[config.mk]
export PLATFORM = ihp-sg13g2
export DESIGN_NAME = hazard_unit_sb
export DESIGN_NICKNAME = d
export VERILOG_FILES = /design/src/rtl/hazard_unit_sb.sv
export SDC_FILE = /design/constraint.sdc
export NUM_CORES = 1
export LEC_CHECK = 0
export ABC_AREA = 1
export BUFFER_PORTS_ARGS = -buffer_cell sg13g2_buf_4
export CORE_UTILIZATION = 53
export DETAILED_ROUTE_END_ITERATION = 12
export HOLD_SLACK_MARGIN = 0.12
export PLACE_DENSITY = 0.78
export SETUP_SLACK_MARGIN = 0.15
export SYNTH_ARGS = -nofsm -noshare
export SYNTH_HDL_FRONTEND = slang
export SYNTH_SLANG_ARGS = --single-unit
[constraint.sdc]
create_clock -name clk -period 1.5 [get_ports clk]
set_input_delay 0.225 -clock clk [delete_from_list [all_inputs] [get_ports clk]]
set_output_delay 0.225 -clock clk [all_outputs]
set_load 0.005 [all_outputs]
[src/rtl/hazard_unit_sb.sv]
// rtl/hazard_unit_sb.sv - pipeline hazard/forwarding unit with long-latency scoreboard
module hazard_unit_sb #(
    parameter int REG_AW       = 5,
    parameter int NUM_RD_PORTS = 2,
    parameter int LONG_LAT     = 4
) (
    input  logic                             clk,
    input  logic                             reset,
    input  logic [NUM_RD_PORTS*REG_AW-1:0]   src_iss_hz_i,
    input  logic [NUM_RD_PORTS-1:0]          src_vld_iss_hz_i,
    input  logic [REG_AW-1:0]                rd_iss_hz_i,
    input  logic                             reg_wr_iss_hz_i,
    input  logic                             long_op_iss_hz_i,
    input  logic                             iss_vld_hz_i,
    input  logic                             jump_iss_hz_i,
    input  logic [NUM_RD_PORTS*REG_AW-1:0]   src_ex_hz_i,
    input  logic [REG_AW-1:0]                rd_ex_hz_i,
    input  logic                             mem_to_reg_ex_hz_i,
    input  logic [REG_AW-1:0]                rd_mem_hz_i,
    input  logic                             reg_wr_mem_hz_i,
    input  logic [REG_AW-1:0]                rd_wb_hz_i,
    input  logic                             reg_wr_wb_hz_i,
    input  logic                             branch_taken_ex_hz_i,
    input  logic                             brn_pred_ex_hz_i,
    output logic                             stall_fetch_hz_o,
    output logic                             stall_iss_hz_o,
    output logic                             flush_iss_hz_o,
    output logic                             flush_ex_hz_o,
    output logic [2*NUM_RD_PORTS-1:0]        fwd_ex_hz_o,
    output logic                             long_busy_hz_o,
    output logic                             long_wb_hz_o,
    output logic [REG_AW-1:0]                long_rd_hz_o
);

    localparam int NREG = 1 << REG_AW;

    logic [NREG-1:0]   pending;
    logic [3:0]        cnt;
    logic [REG_AW-1:0] long_rd;
    logic              mispred;
    logic              busy;
    logic              load_use;
    logic              raw_pend;
    logic              waw_pend;
    logic              struct_hz;
    logic              raw_stall;
    logic              accept;

    assign mispred = branch_taken_ex_hz_i & ~brn_pred_ex_hz_i;
    assign busy    = (cnt != 4'd0);

    always_comb begin
        load_use = 1'b0;
        raw_pend = 1'b0;
        for (int p = 0; p < NUM_RD_PORTS; p++) begin
            if (src_vld_iss_hz_i[p]) begin
                if (rd_ex_hz_i == src_iss_hz_i[p*REG_AW +: REG_AW])
                    load_use = 1'b1;
                if (pending[src_iss_hz_i[p*REG_AW +: REG_AW]])
                    raw_pend = 1'b1;
            end
        end
        load_use = load_use & mem_to_reg_ex_hz_i & (rd_ex_hz_i != '0);
    end

    assign waw_pend  = reg_wr_iss_hz_i & pending[rd_iss_hz_i];
    assign struct_hz = long_op_iss_hz_i & busy;
    assign raw_stall = iss_vld_hz_i & (load_use | raw_pend | waw_pend | struct_hz);

    // A mispredict squashes the issue slot, so nothing there needs holding.
    assign stall_iss_hz_o   = raw_stall & ~mispred;
    assign stall_fetch_hz_o = stall_iss_hz_o;
    assign flush_ex_hz_o    = mispred;
    assign flush_iss_hz_o   = mispred | (jump_iss_hz_i & ~stall_iss_hz_o);

    for (genvar p = 0; p < NUM_RD_PORTS; p++) begin : g_fwd
        logic [REG_AW-1:0] src;
        assign src = src_ex_hz_i[p*REG_AW +: REG_AW];
        assign fwd_ex_hz_o[2*p +: 2] =
            (reg_wr_mem_hz_i && rd_mem_hz_i != '0 && rd_mem_hz_i == src) ? 2'b10 :
            (reg_wr_wb_hz_i  && rd_wb_hz_i  != '0 && rd_wb_hz_i  == src) ? 2'b01 :
                                                                           2'b00;
    end

    assign accept = iss_vld_hz_i & long_op_iss_hz_i & ~stall_iss_hz_o & ~mispred;

    // Acceptance needs cnt == 0 and clearing happens at cnt == 1, so set/clear never collide.
    always_ff @(posedge clk) begin
        if (reset) begin
            cnt     <= 4'd0;
            pending <= '0;
            long_rd <= '0;
        end else begin
            if (accept)
                cnt <= 4'(LONG_LAT);
            else if (busy)
                cnt <= cnt - 4'd1;

            if (long_wb_hz_o)
                pending[long_rd] <= 1'b0;
            if (accept && reg_wr_iss_hz_i && rd_iss_hz_i != '0) begin
                pending[rd_iss_hz_i] <= 1'b1;
                long_rd              <= rd_iss_hz_i;
            end
        end
    end

    assign long_busy_hz_o = busy;
    assign long_wb_hz_o   = (cnt == 4'd1);
    assign long_rd_hz_o   = long_rd;

endmodule

Word level (Yosys, flattened, before mapping)
Cells that the tools add are included.
{"block": "word_totals", "ff_bits": 41, "inputBits": 53, "output_inout_bits": 15}
{"block": "classes", "add_sub_neg": 1, "order_cmp": 6, "n_eq_ne": 7, "n_mux": 27, "bitwise": 21, "reduce_logical": 17}
{"cell": "2-to-1 mux 32 bit", "n": 3}
{"cell": "bitwise AND 32 bit", "n": 1}
{"cell": "NOT 32 bit", "n": 1}
{"cell": "OR 32 bit", "n": 1}
{"cell": "equality test 5 bit", "n": 6}
{"cell": "< comparator 5 x 6 -> 1 bit (second input constant)", "n": 4}
{"cell": "nonzero test 5 bit", "n": 4}
{"cell": "binary-select mux 1 bit (select 5 bit)", "n": 3}
{"cell": "2-to-1 mux 1 bit", "n": 15}
{"cell": "bitwise AND 1 bit", "n": 11}
{"cell": "demux 1 bit (select 5 bit)", "n": 2}
{"cell": "greater-or-equal comparator 5 x 1 -> 1 bit (second input constant)", "n": 2}
{"cell": "logical AND 1 bit", "n": 10}
{"cell": "2-to-1 mux 3 bit", "n": 2}
{"cell": "equality test 4 x 1 -> 1 bit (second input constant)", "n": 1}
{"cell": "2-to-1 mux 2 bit", "n": 2}
{"cell": "OR 1 bit", "n": 4}
{"cell": "nonzero test 4 bit", "n": 1}
{"cell": "subtractor 4 x 1 -> 4 bit (second input constant)", "n": 1}
{"cell": "NOT 1 bit", "n": 3}
{"cell": "nonzero test 2 bit", "n": 1}
{"cell": "OR reduction 2 bit", "n": 1}

Depth between registers and ports, before layout
Gate-level depths: netlist of the first run.
{"block": "logic_depth", "depth_word": 18, "depth_mapped": 18, "mapped_depth_nobuf": 16}

Worst setup path before layout of the first run
No wires, ideal clock.
{"block": "synth_timing", "path_type": "input to register", "startpoint": "input rd_iss_hz_i[0]", "endpoint": "register pending[10]", "setup_time_ps": 126, "arrival_ps": 1356, "t_required_ps": 1374, "setup_slack_ps": 18, "stages": 18, "path_buffers": 4, "path_cell_list": "buf_8 inv_4 nand2_2 buf_8 nor2_2 nor2_2 nand2_1 nand2_1 nand2_1 nor2_2 nand2_1 a21oi_2 nand2_2 nor3_2 buf_8 buf_8 nand4_1 a21oi_1"}
{"block": "synth_between", "elab_chain_len": 13, "word_cells_on_any_way": 20}
{"element": "from (decl)", "line_no": "11", "rtl": "input logic [REG_AW-1:0] rd_iss_hz_i,"}
{"element": "binary-select mux 1 bit (select 5 bit)", "line_no": "66", "rtl": "assign waw_pend = reg_wr_iss_hz_i & pending[rd_iss_hz_i];"}
{"element": "2-to-1 mux 1 bit (not written as such)", "line_no": "66"}
{"element": "bitwise AND 1 bit", "line_no": "66"}
{"element": "OR 1 bit (2 in series)", "line_no": "68", "rtl": "assign raw_stall = iss_vld_hz_i & (load_use | raw_pend | waw_pend | struct_hz);"}
{"element": "bitwise AND 1 bit", "line_no": "68"}
{"element": "bitwise AND 1 bit", "line_no": "71", "rtl": "assign stall_iss_hz_o = raw_stall & ~mispred;"}
{"element": "NOT 1 bit", "line_no": "85", "rtl": "assign accept = iss_vld_hz_i & long_op_iss_hz_i & ~stall_iss_hz_o & ~mispred;"}
{"element": "bitwise AND 1 bit (2 in series)", "line_no": "85"}
{"element": "logical AND 1 bit (2 in series)", "line_no": "101", "rtl": "if (accept && reg_wr_iss_hz_i && rd_iss_hz_i != '0) begin"}
{"element": "2-to-1 mux 32 bit (*)", "line_no": "101"}
{"element": "to (signal assigned)", "line_no": "91", "rtl": "pending <= '0;"}
{"element": "to (signal, indexed assignment)", "line_no": "100", "rtl": "pending[long_rd] <= 1'b0;"}
{"element": "to (signal, indexed assignment)", "line_no": "102", "rtl": "pending[rd_iss_hz_i] <= 1'b1;"}
{"element": "to (decl)", "line_no": "37", "rtl": "logic [NREG-1:0] pending;"}
Mark *: on every way between the ends. The rest lies on a longest branch, timed or not. The select of a mux whose other input is x is not followed.
A chain may end at the register's enable or synchronous reset.

Worst setup path in the final report of the first run
{"block": "layout_timing", "startpoint": "register pending[19]", "endpoint": "output flush_iss_hz_o"}
{"block": "layout_between", "elab_chain_len": 14, "word_cells_on_any_way": 19}
{"element": "binary-select mux 1 bit (select 5 bit)", "line_no": "59", "rtl": "if (pending[src_iss_hz_i[p*REG_AW +: REG_AW]])"}
{"element": "2-to-1 mux 1 bit (not written as such)", "line_no": "59"}
{"element": "2-to-1 mux 1 bit", "line_no": "59"}
{"element": "2-to-1 mux 1 bit", "line_no": "56", "rtl": "if (src_vld_iss_hz_i[p]) begin"}
{"element": "2-to-1 mux 1 bit", "line_no": "59"}
{"element": "2-to-1 mux 1 bit", "line_no": "56"}
{"element": "OR 1 bit", "line_no": "68"}
{"element": "OR 1 bit (*) (2 in series)", "line_no": "68"}
{"element": "bitwise AND 1 bit (*)", "line_no": "68"}
{"element": "bitwise AND 1 bit (*)", "line_no": "71"}
{"element": "NOT 1 bit (*)", "line_no": "74", "rtl": "assign flush_iss_hz_o = mispred | (jump_iss_hz_i & ~stall_iss_hz_o);"}
{"element": "bitwise AND 1 bit (*)", "line_no": "74"}
{"element": "OR 1 bit (*)", "line_no": "74"}
{"element": "to (decl)", "line_no": "27", "rtl": "output logic flush_iss_hz_o,"}
Marks and branches as above.

==> results.tsv, run 1 <==
stage	metric	value	unit
status	status	finished with violations	
status	violations	setup timing	
routing	vias_per_cell	6.05	
clock_network	h-tree-depth	3	
critical_path	worstSetupEndpointType	output pin	
floorplanning	die_x	149	um
logic_synthesis	netlist_area	0.00684	mm^2
logic_synthesis	synth_mux_area_frac	0	
cells_and_area	antenna_cells	0	
logic_synthesis	yosys_warnings	1	
logic_synthesis	synth-xor-area-share	0.0531	
placed_design	dp_cells	769	
timing	fmax	621	MHz
placed_design	portBuffers	67	
floorplanning	die_y	149	um
logic_synthesis	synth-seq-area-share	0.294	
logic_synthesis	synth_top_area_cell	dfrbpq_1	
cells_and_area	multi_input_area	0.00411	mm^2
placed_design	dpl_cell_area	0.00867	mm^2
cells_and_area	nFillCells	614	
critical_path	critPathLaunchType	flop	
flow_run	cap_violations	0	
clock_network	clkTransAtPathRegs	0.05	ns
timing	setup_viol	37	
cells_and_area	nets	844	
critical_path	cp.arrival	1.38	ns
grt	overflow	0	
pwr	p_per_area	274	mW/mm^2
grt	antenna_found_initial	0	
routing	drc	0	
floorplanning	core	0.0124	mm^2
timing	rsz0062_at_grt	yes	
timing	skew	0.00429	ns
clock_network	numCtsBuffers	9	
routing	wire_per_inst	23.2	um
logic_synthesis	yosys.area_share.simple	0.390	
clock_network	clockRootBuffer	buf_4	
grt	grt_pass1_wl	28900	um
logic_synthesis	synth_compound_area_frac	0.141	
timing	worst_slack	-0.110	ns
cells_and_area	drive_gt1_frac	0.235	
cells_and_area	syn_to_final_growth	34.0	%
timing	hold_ws	0.197	ns
clock_network	cts_tree	built	
timing	slew_violations	0	
floorplanning	ioPinCount	68	
cells_and_area	fin_cells	796	
floorplanning	tapCellCount	0	
timing	drv_fanout	0	
timing	setup_tns	-1.49	ns
critical_path	cp.required	1.27	ns
clock_network	clkLatencyLatePin	0.23	ns
cells_and_area	design_area	0.00916	mm^2
floorplanning	die_area	0.0221	mm^2
logic_synthesis	ys_top_cells_by_area	dfrbpq_1, nand2_1, nor2_1, a21oi_1, nand3_1	
pwr	vdd_ir_drop_max	0.00348	V
routing	antenna_left	0	
placed_design	place_hpwl	15000	um
floorplanning	initial_utilization	0.551	
clock_network	cts.sinks	41	
critical_path	cp_max_fo	3	
timing	hold_viol	0	
logic_synthesis	ys_seq_elements	41	
routing	dr.first_iter.drc_count	425	
grt	first_global_vias	4541	
pwr	power.leakage	260	nW
logic_synthesis	synthCells	589	
logic_synthesis	netlist.area_leader.share	0.294	
grt	track_usage	0.113	
routing	firstDrtPassIters	5	
clock_network	cts.path.max_buffers	2	
timing	min_period_over_period	1.07	
routing	vias	4812	
logic_synthesis	syn_avg_cell_area	11.6	um^2
timing	maxSlewHeadroom	0.895	
grt	grt_max_degree	9	
floorplanning	rows	29	
cells_and_area	regArea	0.00204	mm^2
hold_path	min_path_type	in -> reg	
critical_path	path_class	reg -> out	
routing	routed_wl	18400	um
logic_synthesis	synth_comb_area_leader	simple AND/OR/NAND/NOR gates	
timing	max_slew.worst_pin.slew	0.263	ns
placed_design	gp_congestion	0.540	
logic_synthesis	netlist-cell-type-count	27	
cells_and_area	final_util	0.738	
timing	period_minus_slack	1.61	ns
-- cells in the final DEF (no fill, tap or decap), drive strengths merged --
master | netlist | final
nand4 | 35 | 35
tiehi | 1 | 41
nor3 | 23 | 23
nor4 | 4 | 4
nand2 | 91 | 91
nor2 | 86 | 86
a21oi | 57 | 57
dfrbpq | 41 | 41
nor2b | 17 | 17
o21ai | 49 | 49
inv | 64 | 71
xor2 | 12 | 12
xnor2 | 13 | 13
buf | 37 | 196
nand3 | 54 | 54
dlygate4sd3 | 0 | 1
or4 | 1 | 1
nand2b | 4 | 4
-- synthesized netlist by cell type (all sizes together) --
cell    number
o21ai       49
dfrbpq      41
nand4       35
buf         37
nand3       54
nand2b       4
nand2       91
or4          1
a21oi       57
inv         64
nor2        86
nor2b       17
xor2        12
nor4         4
xnor2       13
nor3        23
tiehi        1
-- timing repair --
action                                 in CTS  in global routing
resized for setup                          37                 20
setup endpoints to repair                  44                 44
endpoints found under the hold margin       0                  2
setup buffers                               3                  7
hold buffers                                0                  1
pin swaps                                  11                 11
-- sequential cells by signal, indices dropped and copies added (netlist names) --
register / flops
cnt: 4
pending: 32
long_rd_hz_o: 5
-- final cells by class --
type                       instances  share of cell area
clock buffer                       9              0.0143
clock inverter                     7             0.00416
inverter                          64              0.0430
multi-input combinational        446               0.449
sequential                        41               0.223
tie                               41              0.0325
timing repair buffer             188               0.234
-- path summary, 6_finish.rpt --
check	cells past startpoint	end	from	slack, ns
setup / recovery	12	flush_iss_hz_o	pending[19]	-0.11
hold / removal	3	long_rd_hz_o[2]	rd_iss_hz_i[2]	0.20
setup reg to reg	16	pending[30]	pending[12]	-0.06
hold reg to reg	2	pending[18]	pending[18]	0.32
-- layer usage --
metal   routed length [um]  vias to the layer above  global-route usage
Metal1                   -                     2351                   -
Metal2                8890                     2161               0.291
Metal3                8120                      294               0.172
Metal4                1410                        6             0.00417
Metal5                  16                        -                   0
-- logic make-up (layout without fill, tap and decap cells) --
family / count (synthesis) / after routing
buf+inv: 101 / 268
xor+xnor: 25 / 25
simple gates: 315 / 315
other cells: 1 / 41
compound gates: 106 / 106
flops: 41 / 41
-- power breakdown --
group / switching (W) / internal, W
Clock: 0.000271 / 0.000235
Sequential: 0.00000750 / 0.00149
Combinational: 0.000268 / 0.000240
-- through the flow --
step                total power, W  setup slack, ns
finish                     0.00251           -0.110
global route               0.00261           -0.240
CTS                        0.00249          -0.0921
detailed placement         0.00198           -0.251
global placement           0.00197           -0.182
floorplan                  0.00177           0.0253
-- critical path, stage by stage, from the launching register on --
cell      delay (ns)
dfrbpq_1        0.19
buf_1           0.10
o21ai_1         0.12
nand3_1         0.09
nand3_1         0.05
nand2_1         0.08
nor2_2          0.06
nor2_2          0.05
buf_1           0.08
nor2_2          0.10
nor2b_2         0.07
a21oi_2         0.06
buf_4           0.10
Note: power is estimated with default switching activity, not from simulation.
==> run 2, diff against run 1 <==
Settings changed: CELL_PAD_IN_SITES_DETAIL_PLACEMENT set to 1, CELL_PAD_IN_SITES_GLOBAL_PLACEMENT set to 1, CORE_UTILIZATION 53 to 39, PLACE_DENSITY 0.78 to not set, PLACE_DENSITY_LB_ADDON set to 0.1.
==> run 2 against run 1 <==
Effect of this change:
- the flow still finishes with violations (setup timing)
- largest cell class unchanged
- final area rose by 6.3%
- largest power group unchanged
- count of clock-buffer cells in the layout did not move
- critical endpoint is now pending[3]
- die area rose by 27%
==> results.tsv, run 2 (synthesis results as in run 1) <==
stage	metric	value	unit	change
status	status	finished with violations		
status	violations	setup timing		
critical_path	cp_max_fo	8		+5
timing	hold_ws	0.199	ns	+0.00174 ns
hold_path	min_path_type	in -> reg		
critical_path	slowest_delay	0.14	ns	-0.05 ns
cells_and_area	final_util	0.574		-0.164
floorplanning	die_x	167	um	+13%
critical_path	critPathLaunchType	input pin		
grt	overflow	0		unchanged
critical_path	reg2reg_to	pending[3]		
timing	rsz0062_at_grt	yes		
grt	antenna_found_initial	0		unchanged
critical_path	worstPathCellList	buf_4 > buf_8 > nor2_2 > inv_4 > nor2_1 > nor2_1 > nand2_1 > nand2_2 > nand2_2 > nor2_2 > nand2_2 > a21oi_2 > nand2_2 > buf_1 > nor3_2 > buf_2 > buf_8 > buf_16 > nand4_1 > a21oi_1		
clock_network	clockRootBuffer	buf_4		
routing	antenna_left	0		unchanged
routing	vias	4767		-0.94%
timing	setup_tns	-3.24	ns	-1.74 ns
timing	skew	0.00742	ns	+0.00312 ns
placed_design	place_hpwl	17000	um	+13%
grt	grt_max_degree	9		unchanged
timing	worst_slack	-0.121	ns	-0.0110 ns
placed_design	dpl_cell_area	0.00871	mm^2	+0.46%
timing	fmax	617	MHz	-0.68%
floorplanning	ioPinCount	68		unchanged
critical_path	startpoint	rd_iss_hz_i[1]		
timing	setup_viol	43		+16%
clock_network	h-tree-depth	3		unchanged
floorplanning	die_area	0.0280	mm^2	+27%
pwr	p_per_area	266	mW/mm^2	-3.0%
critical_path	r2r_slack	-0.12	ns	-0.06 ns
routing	firstDrtPassIters	5		unchanged
timing	max_slew.worst_pin.slew	0.267	ns	+0.00319 ns
cells_and_area	drive_gt1_frac	0.299		+0.0642
clock_network	cts.path.max_buffers	2		unchanged
critical_path	cp.required	1.60	ns	+0.33 ns
routing	wire_per_inst	26.7	um	+15%
critical_path	path_common_cell	nand2_2		
hold_path	hold_start	rd_iss_hz_i[2]		
timing	slew_violations	0		unchanged
grt	first_global_vias	4803		+5.8%
flow_run	cap_violations	0		unchanged
critical_path	rr_worst_depth	17		+1
placed_design	portBuffers	67		unchanged
routing	vias_per_cell	5.82		-3.7%
timing	hold_viol	0		unchanged
routing	dr.first_iter.drc_count	306		-28%
pwr	vdd_ir_drop_max	0.00397	V	+14%
grt	grt_pass1_wl	32800	um	+13%
cells_and_area	design_area	0.00974	mm^2	+6.3%
pwr	power.leakage	416	nW	+60%
cells_and_area	largest_reg_flops	32		unchanged
routing	routed_wl	21900	um	+19%
cells_and_area	final_common_cell	buf_1		
timing	maxSlewHeadroom	0.894		-0.00127
grt	track_usage	0.102		-0.0109
timing	period_minus_slack	1.62	ns	+0.0110 ns
critical_path	path_class	in -> reg		
clock_network	cts.sinks	41		unchanged
floorplanning	die_y	167	um	+13%
critical_path	worstSetupEndpointType	flop		
timing	min_period_over_period	1.08		+0.00734
clock_network	clkTransAtPathRegs	0.05	ns	about the same
cells_and_area	layout_common_cells	buf_1, buf_4, nand2_1		
cells_and_area	largest-register	pending		
cells_and_area	nFillCells	1305		+110%
floorplanning	tapCellCount	0		unchanged
floorplanning	core	0.0170	mm^2	+37%
clock_network	numCtsBuffers	9		unchanged
cells_and_area	nets	867		+2.7%
routing	drc	0		unchanged
placed_design	gp_congestion	0.494		-8.6%
floorplanning	initial_utilization	0.403		-0.148
critical_path	slowest_stage	nor3_2		
cells_and_area	syn_to_final_growth	42.4	%	
clock_network	cts_tree	built		
critical_path	cp.arrival	1.72	ns	+0.34 ns
clock_network	clkLatencyLatePin	0.24	ns	about the same
hold_path	holdPathStages	3		unchanged
floorplanning	rows	34		+17%
timing	drv_fanout	0		unchanged
hold_path	hold_path_end	long_rd_hz_o[2]		
cells_and_area	antenna_cells	0		unchanged
critical_path	worstReg2RegStart	pending[20]		
run 2: changes by cell type in the layout (fill, tap and decap cells not counted), moves of 3 or more:
cell	change
buf_16	+5
buf_1	+12
nor2_2	+12
buf_4	-8
buf_8	+6
buf_2	+7
nand2_2	+11
nor2_1	-12
inv_1	-10
nand2_1	-11
inv_2	+3
dfrbpq_2	+14
dfrbpq_1	-14
inv_4	+7
run 2: how the worst max path moves through the flow:
stage | end | slack [ns] | cells past startpoint
floorplan | pending[11] | 0.03 | 17
global placement | pending[19] | -0.23 | 19
detailed placement | pending[28] | -0.26 | 18
CTS | flush_iss_hz_o | -0.10 | 13
global route | long_rd_hz_o[4] | -0.27 | 17
finish | pending[3] | -0.12 | 20
run 2: cell type report:
type	instances	area, um^2	share of cell area
multi-input cells	446	4200	0.431
repair buffers	211	2570	0.264
flip-flops and latches	41	2070	0.212
inverters	64	437	0.0449
tie cells	41	298	0.0306
clock buffers	9	131	0.0134
clock inverters	7	38.1	0.00391
run 2: metrics by stage:
step / total power, W / std cells / worst slack, ns
floorplan: 0.00177 / 629 / 0.0253
global placement: 0.00199 / 766 / -0.231
detailed placement: 0.00200 / 766 / -0.261
CTS: 0.00255 / 799 / -0.105
global route: 0.00269 / 819 / -0.270
finish: 0.00259 / 819 / -0.121
run 2: what timing repair did:
item,in CTS,in global routing
pin swaps,29,31
endpoints found under the setup margin,44,44
hold buffers,0,2
setup buffers,17,18
resized for setup,70,63
cloned,0,0
hold endpoints to repair,0,1
run 2: power breakdown:
| part | internal [W] | switching [W] |
|---|---|---|
| sequential | 0.00149 | 0.00000919 |
| combinational | 0.000283 | 0.000287 |
| clock | 0.000235 | 0.000284 |
run 2: worst max-delay path: cells and delay by family:
kind / cells / cell delay [ns]
AND/OR/NAND/NOR: 11 / 0.72
AO/OA/AOI/OAI: 2 / 0.19
buffers and inverters: 7 / 0.58
run 2: metal layers:
metal   GRT usage  routed length, um  part of all wire  vias up
Metal1          -                  -                 -     2403
Metal2      0.275              12100              0.56     2221
Metal3      0.147               8890              0.41      137
Metal4    0.00228                782             0.036        6
Metal5          0                 38            0.0017        -
==> run 3, diff against run 2 <==
Settings changed: MAX_ROUTING_LAYER set to Metal4.
==> run 3 against run 2 <==
Effect of this change:
- the flow still finishes with violations (setup timing)
- critical path depth fell by 3
- sequential power barely moved
- clock skew fell by 0.0018 ns
- sequential share of layout area barely moved
- worst hold slack improved by 0.0022 ns
- maximum frequency fell by 2.1%
- critical path type is now reg -> reg
- power barely moved
- clock power barely moved
- non-clock buffer count did not move
- critical endpoint is now long_rd_hz_o[4]
==> results.tsv, run 3 (synthesis results as in run 1) <==
stage	metric	value	unit	change
critical_path	cp.arrival	1.78	ns	+0.06 ns
cells_and_area	nets	867		unchanged
timing	hold_viol	0		unchanged
floorplanning	rows	34		unchanged
grt	track_usage	0.142		+0.0399
cells_and_area	largest_reg_flops	32		unchanged
cells_and_area	layout_common_cells	buf_1, buf_4, nand2_1		
cells_and_area	syn_to_final_growth	42.5	%	about the same
timing	drv_fanout	0		unchanged
pwr	vdd_ir_drop_max	0.00396	V	-0.14%
critical_path	crit_family	simple AND/OR/NAND/NOR gates		
critical_path	worstSetupEndpointType	flop		
timing	skew	0.00564	ns	-0.00177 ns
floorplanning	initial_utilization	0.403		unchanged
routing	antenna_left	0		unchanged
clock_network	numCtsBuffers	9		unchanged
clock_network	h-tree-depth	3		unchanged
cells_and_area	largest-register	pending		
critical_path	r2r_slack	-0.16	ns	-0.03 ns
floorplanning	die_y	167	um	unchanged
critical_path	cp.required	1.62	ns	+0.02 ns
flow_run	cap_violations	0		unchanged
pwr	p_per_area	265	mW/mm^2	-0.16%
clock_network	clkTransAtPathRegs	0.05	ns	about the same
critical_path	slowest_delay	0.20	ns	+0.06 ns
critical_path	crit_buf_inv	4		-3
routing	vias	4770		+0.063%
grt	antenna_found_initial	0		unchanged
clock_network	cts_tree	built		
floorplanning	core	0.0170	mm^2	unchanged
clock_network	cts.path.max_buffers	2		unchanged
floorplanning	tapCellCount	0		unchanged
timing	rsz0062_at_grt	yes		
cells_and_area	antenna_cells	0		unchanged
critical_path	slowest_stage	dfrbpq_2		
critical_path	critPathLaunchType	flop		
routing	firstDrtPassIters	5		unchanged
floorplanning	die_x	167	um	unchanged
timing	period_minus_slack	1.66	ns	+0.0350 ns
critical_path	path_common_cell	nand2_2		
routing	drc	0		unchanged
cells_and_area	final_common_cell	buf_1		
routing	dr.first_iter.drc_count	338		+10%
routing	vias_per_cell	5.82		about the same
timing	worst_slack	-0.156	ns	-0.0350 ns
critical_path	path_class	reg -> reg		
cells_and_area	regArea	0.00207	mm^2	unchanged
pwr	power	0.00259	W	about the same
routing	wire_per_inst	26.6	um	-0.28%
timing	fmax	604	MHz	-2.1%
floorplanning	die_area	0.0280	mm^2	unchanged
critical_path	cp_max_fo	7		-1
hold_path	min_path_type	in -> reg		
clock_network	clockRootBuffer	buf_4		
cells_and_area	design_area	0.00974	mm^2	about the same
cells_and_area	nFillCells	1302		-0.23%
cells_and_area	multi_input_area	0.00421	mm^2	+0.17%
grt	grt_max_degree	9		unchanged
timing	min_period_over_period	1.10		+0.0233
placed_design	dpl_cell_area	0.00871	mm^2	unchanged
critical_path	worstPathCellList	inv_4 > nor2_1 > nor2_2 > nand2_1 > nand2_2 > nand2_2 > nor2_2 > nand2_2 > a21oi_2 > nand2_2 > buf_1 > nor3_2 > buf_8 > buf_16 > nand4_1 > nand2_1 > nor2_2		
timing	setup_viol	43		unchanged
pwr	power.leakage	417	nW	+0.13%
cells_and_area	drive_gt1_frac	0.302		+0.00244
clock_network	clkLatencyLatePin	0.24	ns	about the same
floorplanning	ioPinCount	68		unchanged
timing	maxSlewHeadroom	0.893		about the same
grt	first_global_vias	4817		+0.29%
grt	overflow	0		unchanged
timing	hold_ws	0.201	ns	+0.00216 ns
timing	slew_violations	0		unchanged
timing	max_slew.worst_pin.slew	0.269	ns	+0.00223 ns
placed_design	place_hpwl	17000	um	unchanged
placed_design	pre_cts_ws	-0.261	ns	unchanged
placed_design	gp_congestion	0.610		+23%
grt	grt_pass1_wl	32900	um	+0.46%
routing	routed_wl	21800	um	-0.28%
status	status	finished with violations		
status	violations	setup timing		
clock_network	cts.sinks	41		unchanged
placed_design	portBuffers	67		unchanged
-- run 3: cell count changes in the layout (fill, tap and decap cells not counted) --
| cell | previous run | this run |
|---|---|---|
| nor2_1 | 57 | 56 |
| nor2b_1 | 13 | 12 |
| nor2b_2 | 4 | 5 |
| nor2_2 | 29 | 30 |
-- run 3: repair_timing --
item | in CTS | in global routing
setup buffers | 17 | 18
pin swaps | 29 | 31
endpoints found under the hold margin | 0 | 1
setup endpoints to repair | 44 | 44
hold buffers | 0 | 2
gates resized for setup | 70 | 65
-- run 3: path summary, 6_finish.rpt --
check | start | to | depth (start not counted)
worst max-delay path | pending[23] | long_rd_hz_o[4] | 17
worst min-delay path | rd_iss_hz_i[2] | long_rd_hz_o[2] | 3
worst max register to register | pending[23] | long_rd_hz_o[4] | 17
worst min register to register | cnt[3] | cnt[3] | 2
-- run 3: worst register-to-register path: stages, from the launching register on --
cell,delay [ns]
dfrbpq_2,0.20
inv_4,0.04
nor2_1,0.05
nor2_2,0.07
nand2_1,0.09
nand2_2,0.04
nand2_2,0.06
nor2_2,0.06
nand2_2,0.05
a21oi_2,0.08
nand2_2,0.06
buf_1,0.08
nor3_2,0.14
buf_8,0.15
buf_16,0.08
nand4_1,0.13
nand2_1,0.11
nor2_2,0.06
-- run 3: through the flow --
step	util	setup TNS, ns	std cells
after detailed placement	0.513	-8.98	766
after global routing	0.574	-7.89	819
final	0.574	-3.94	819
after CTS	0.549	-1.83	799
after global placement	0.513	-7.64	766
after floorplan	-	0	629
-- run 3: power by group --
part | total (W) | switching, W | internal, W
Sequential | 0.00150 | 0.00000909 | 0.00149
Combinational | 0.000570 | 0.000286 | 0.000283
Clock | 0.000518 | 0.000283 | 0.000235
Total | 0.00259 | 0.000578 | 0.00201
-- run 3: final cells by class --
class | count | area share
Tie cell | 41 | 0.0305
Sequential cell | 41 | 0.212
Clock buffer | 9 | 0.0134
Multi-Input combinational cell | 446 | 0.432
Clock inverter | 7 | 0.00391
Timing Repair Buffer | 211 | 0.263
Inverter | 64 | 0.0449
-- run 3: metal layers --
layer   routed length (um)  up-vias  GRT usage
Metal5                   0        -          -
Metal4                 848        0    0.00228
Metal3                8970      149      0.147
Metal2               12000     2220      0.275
Metal1                   -     2401          -
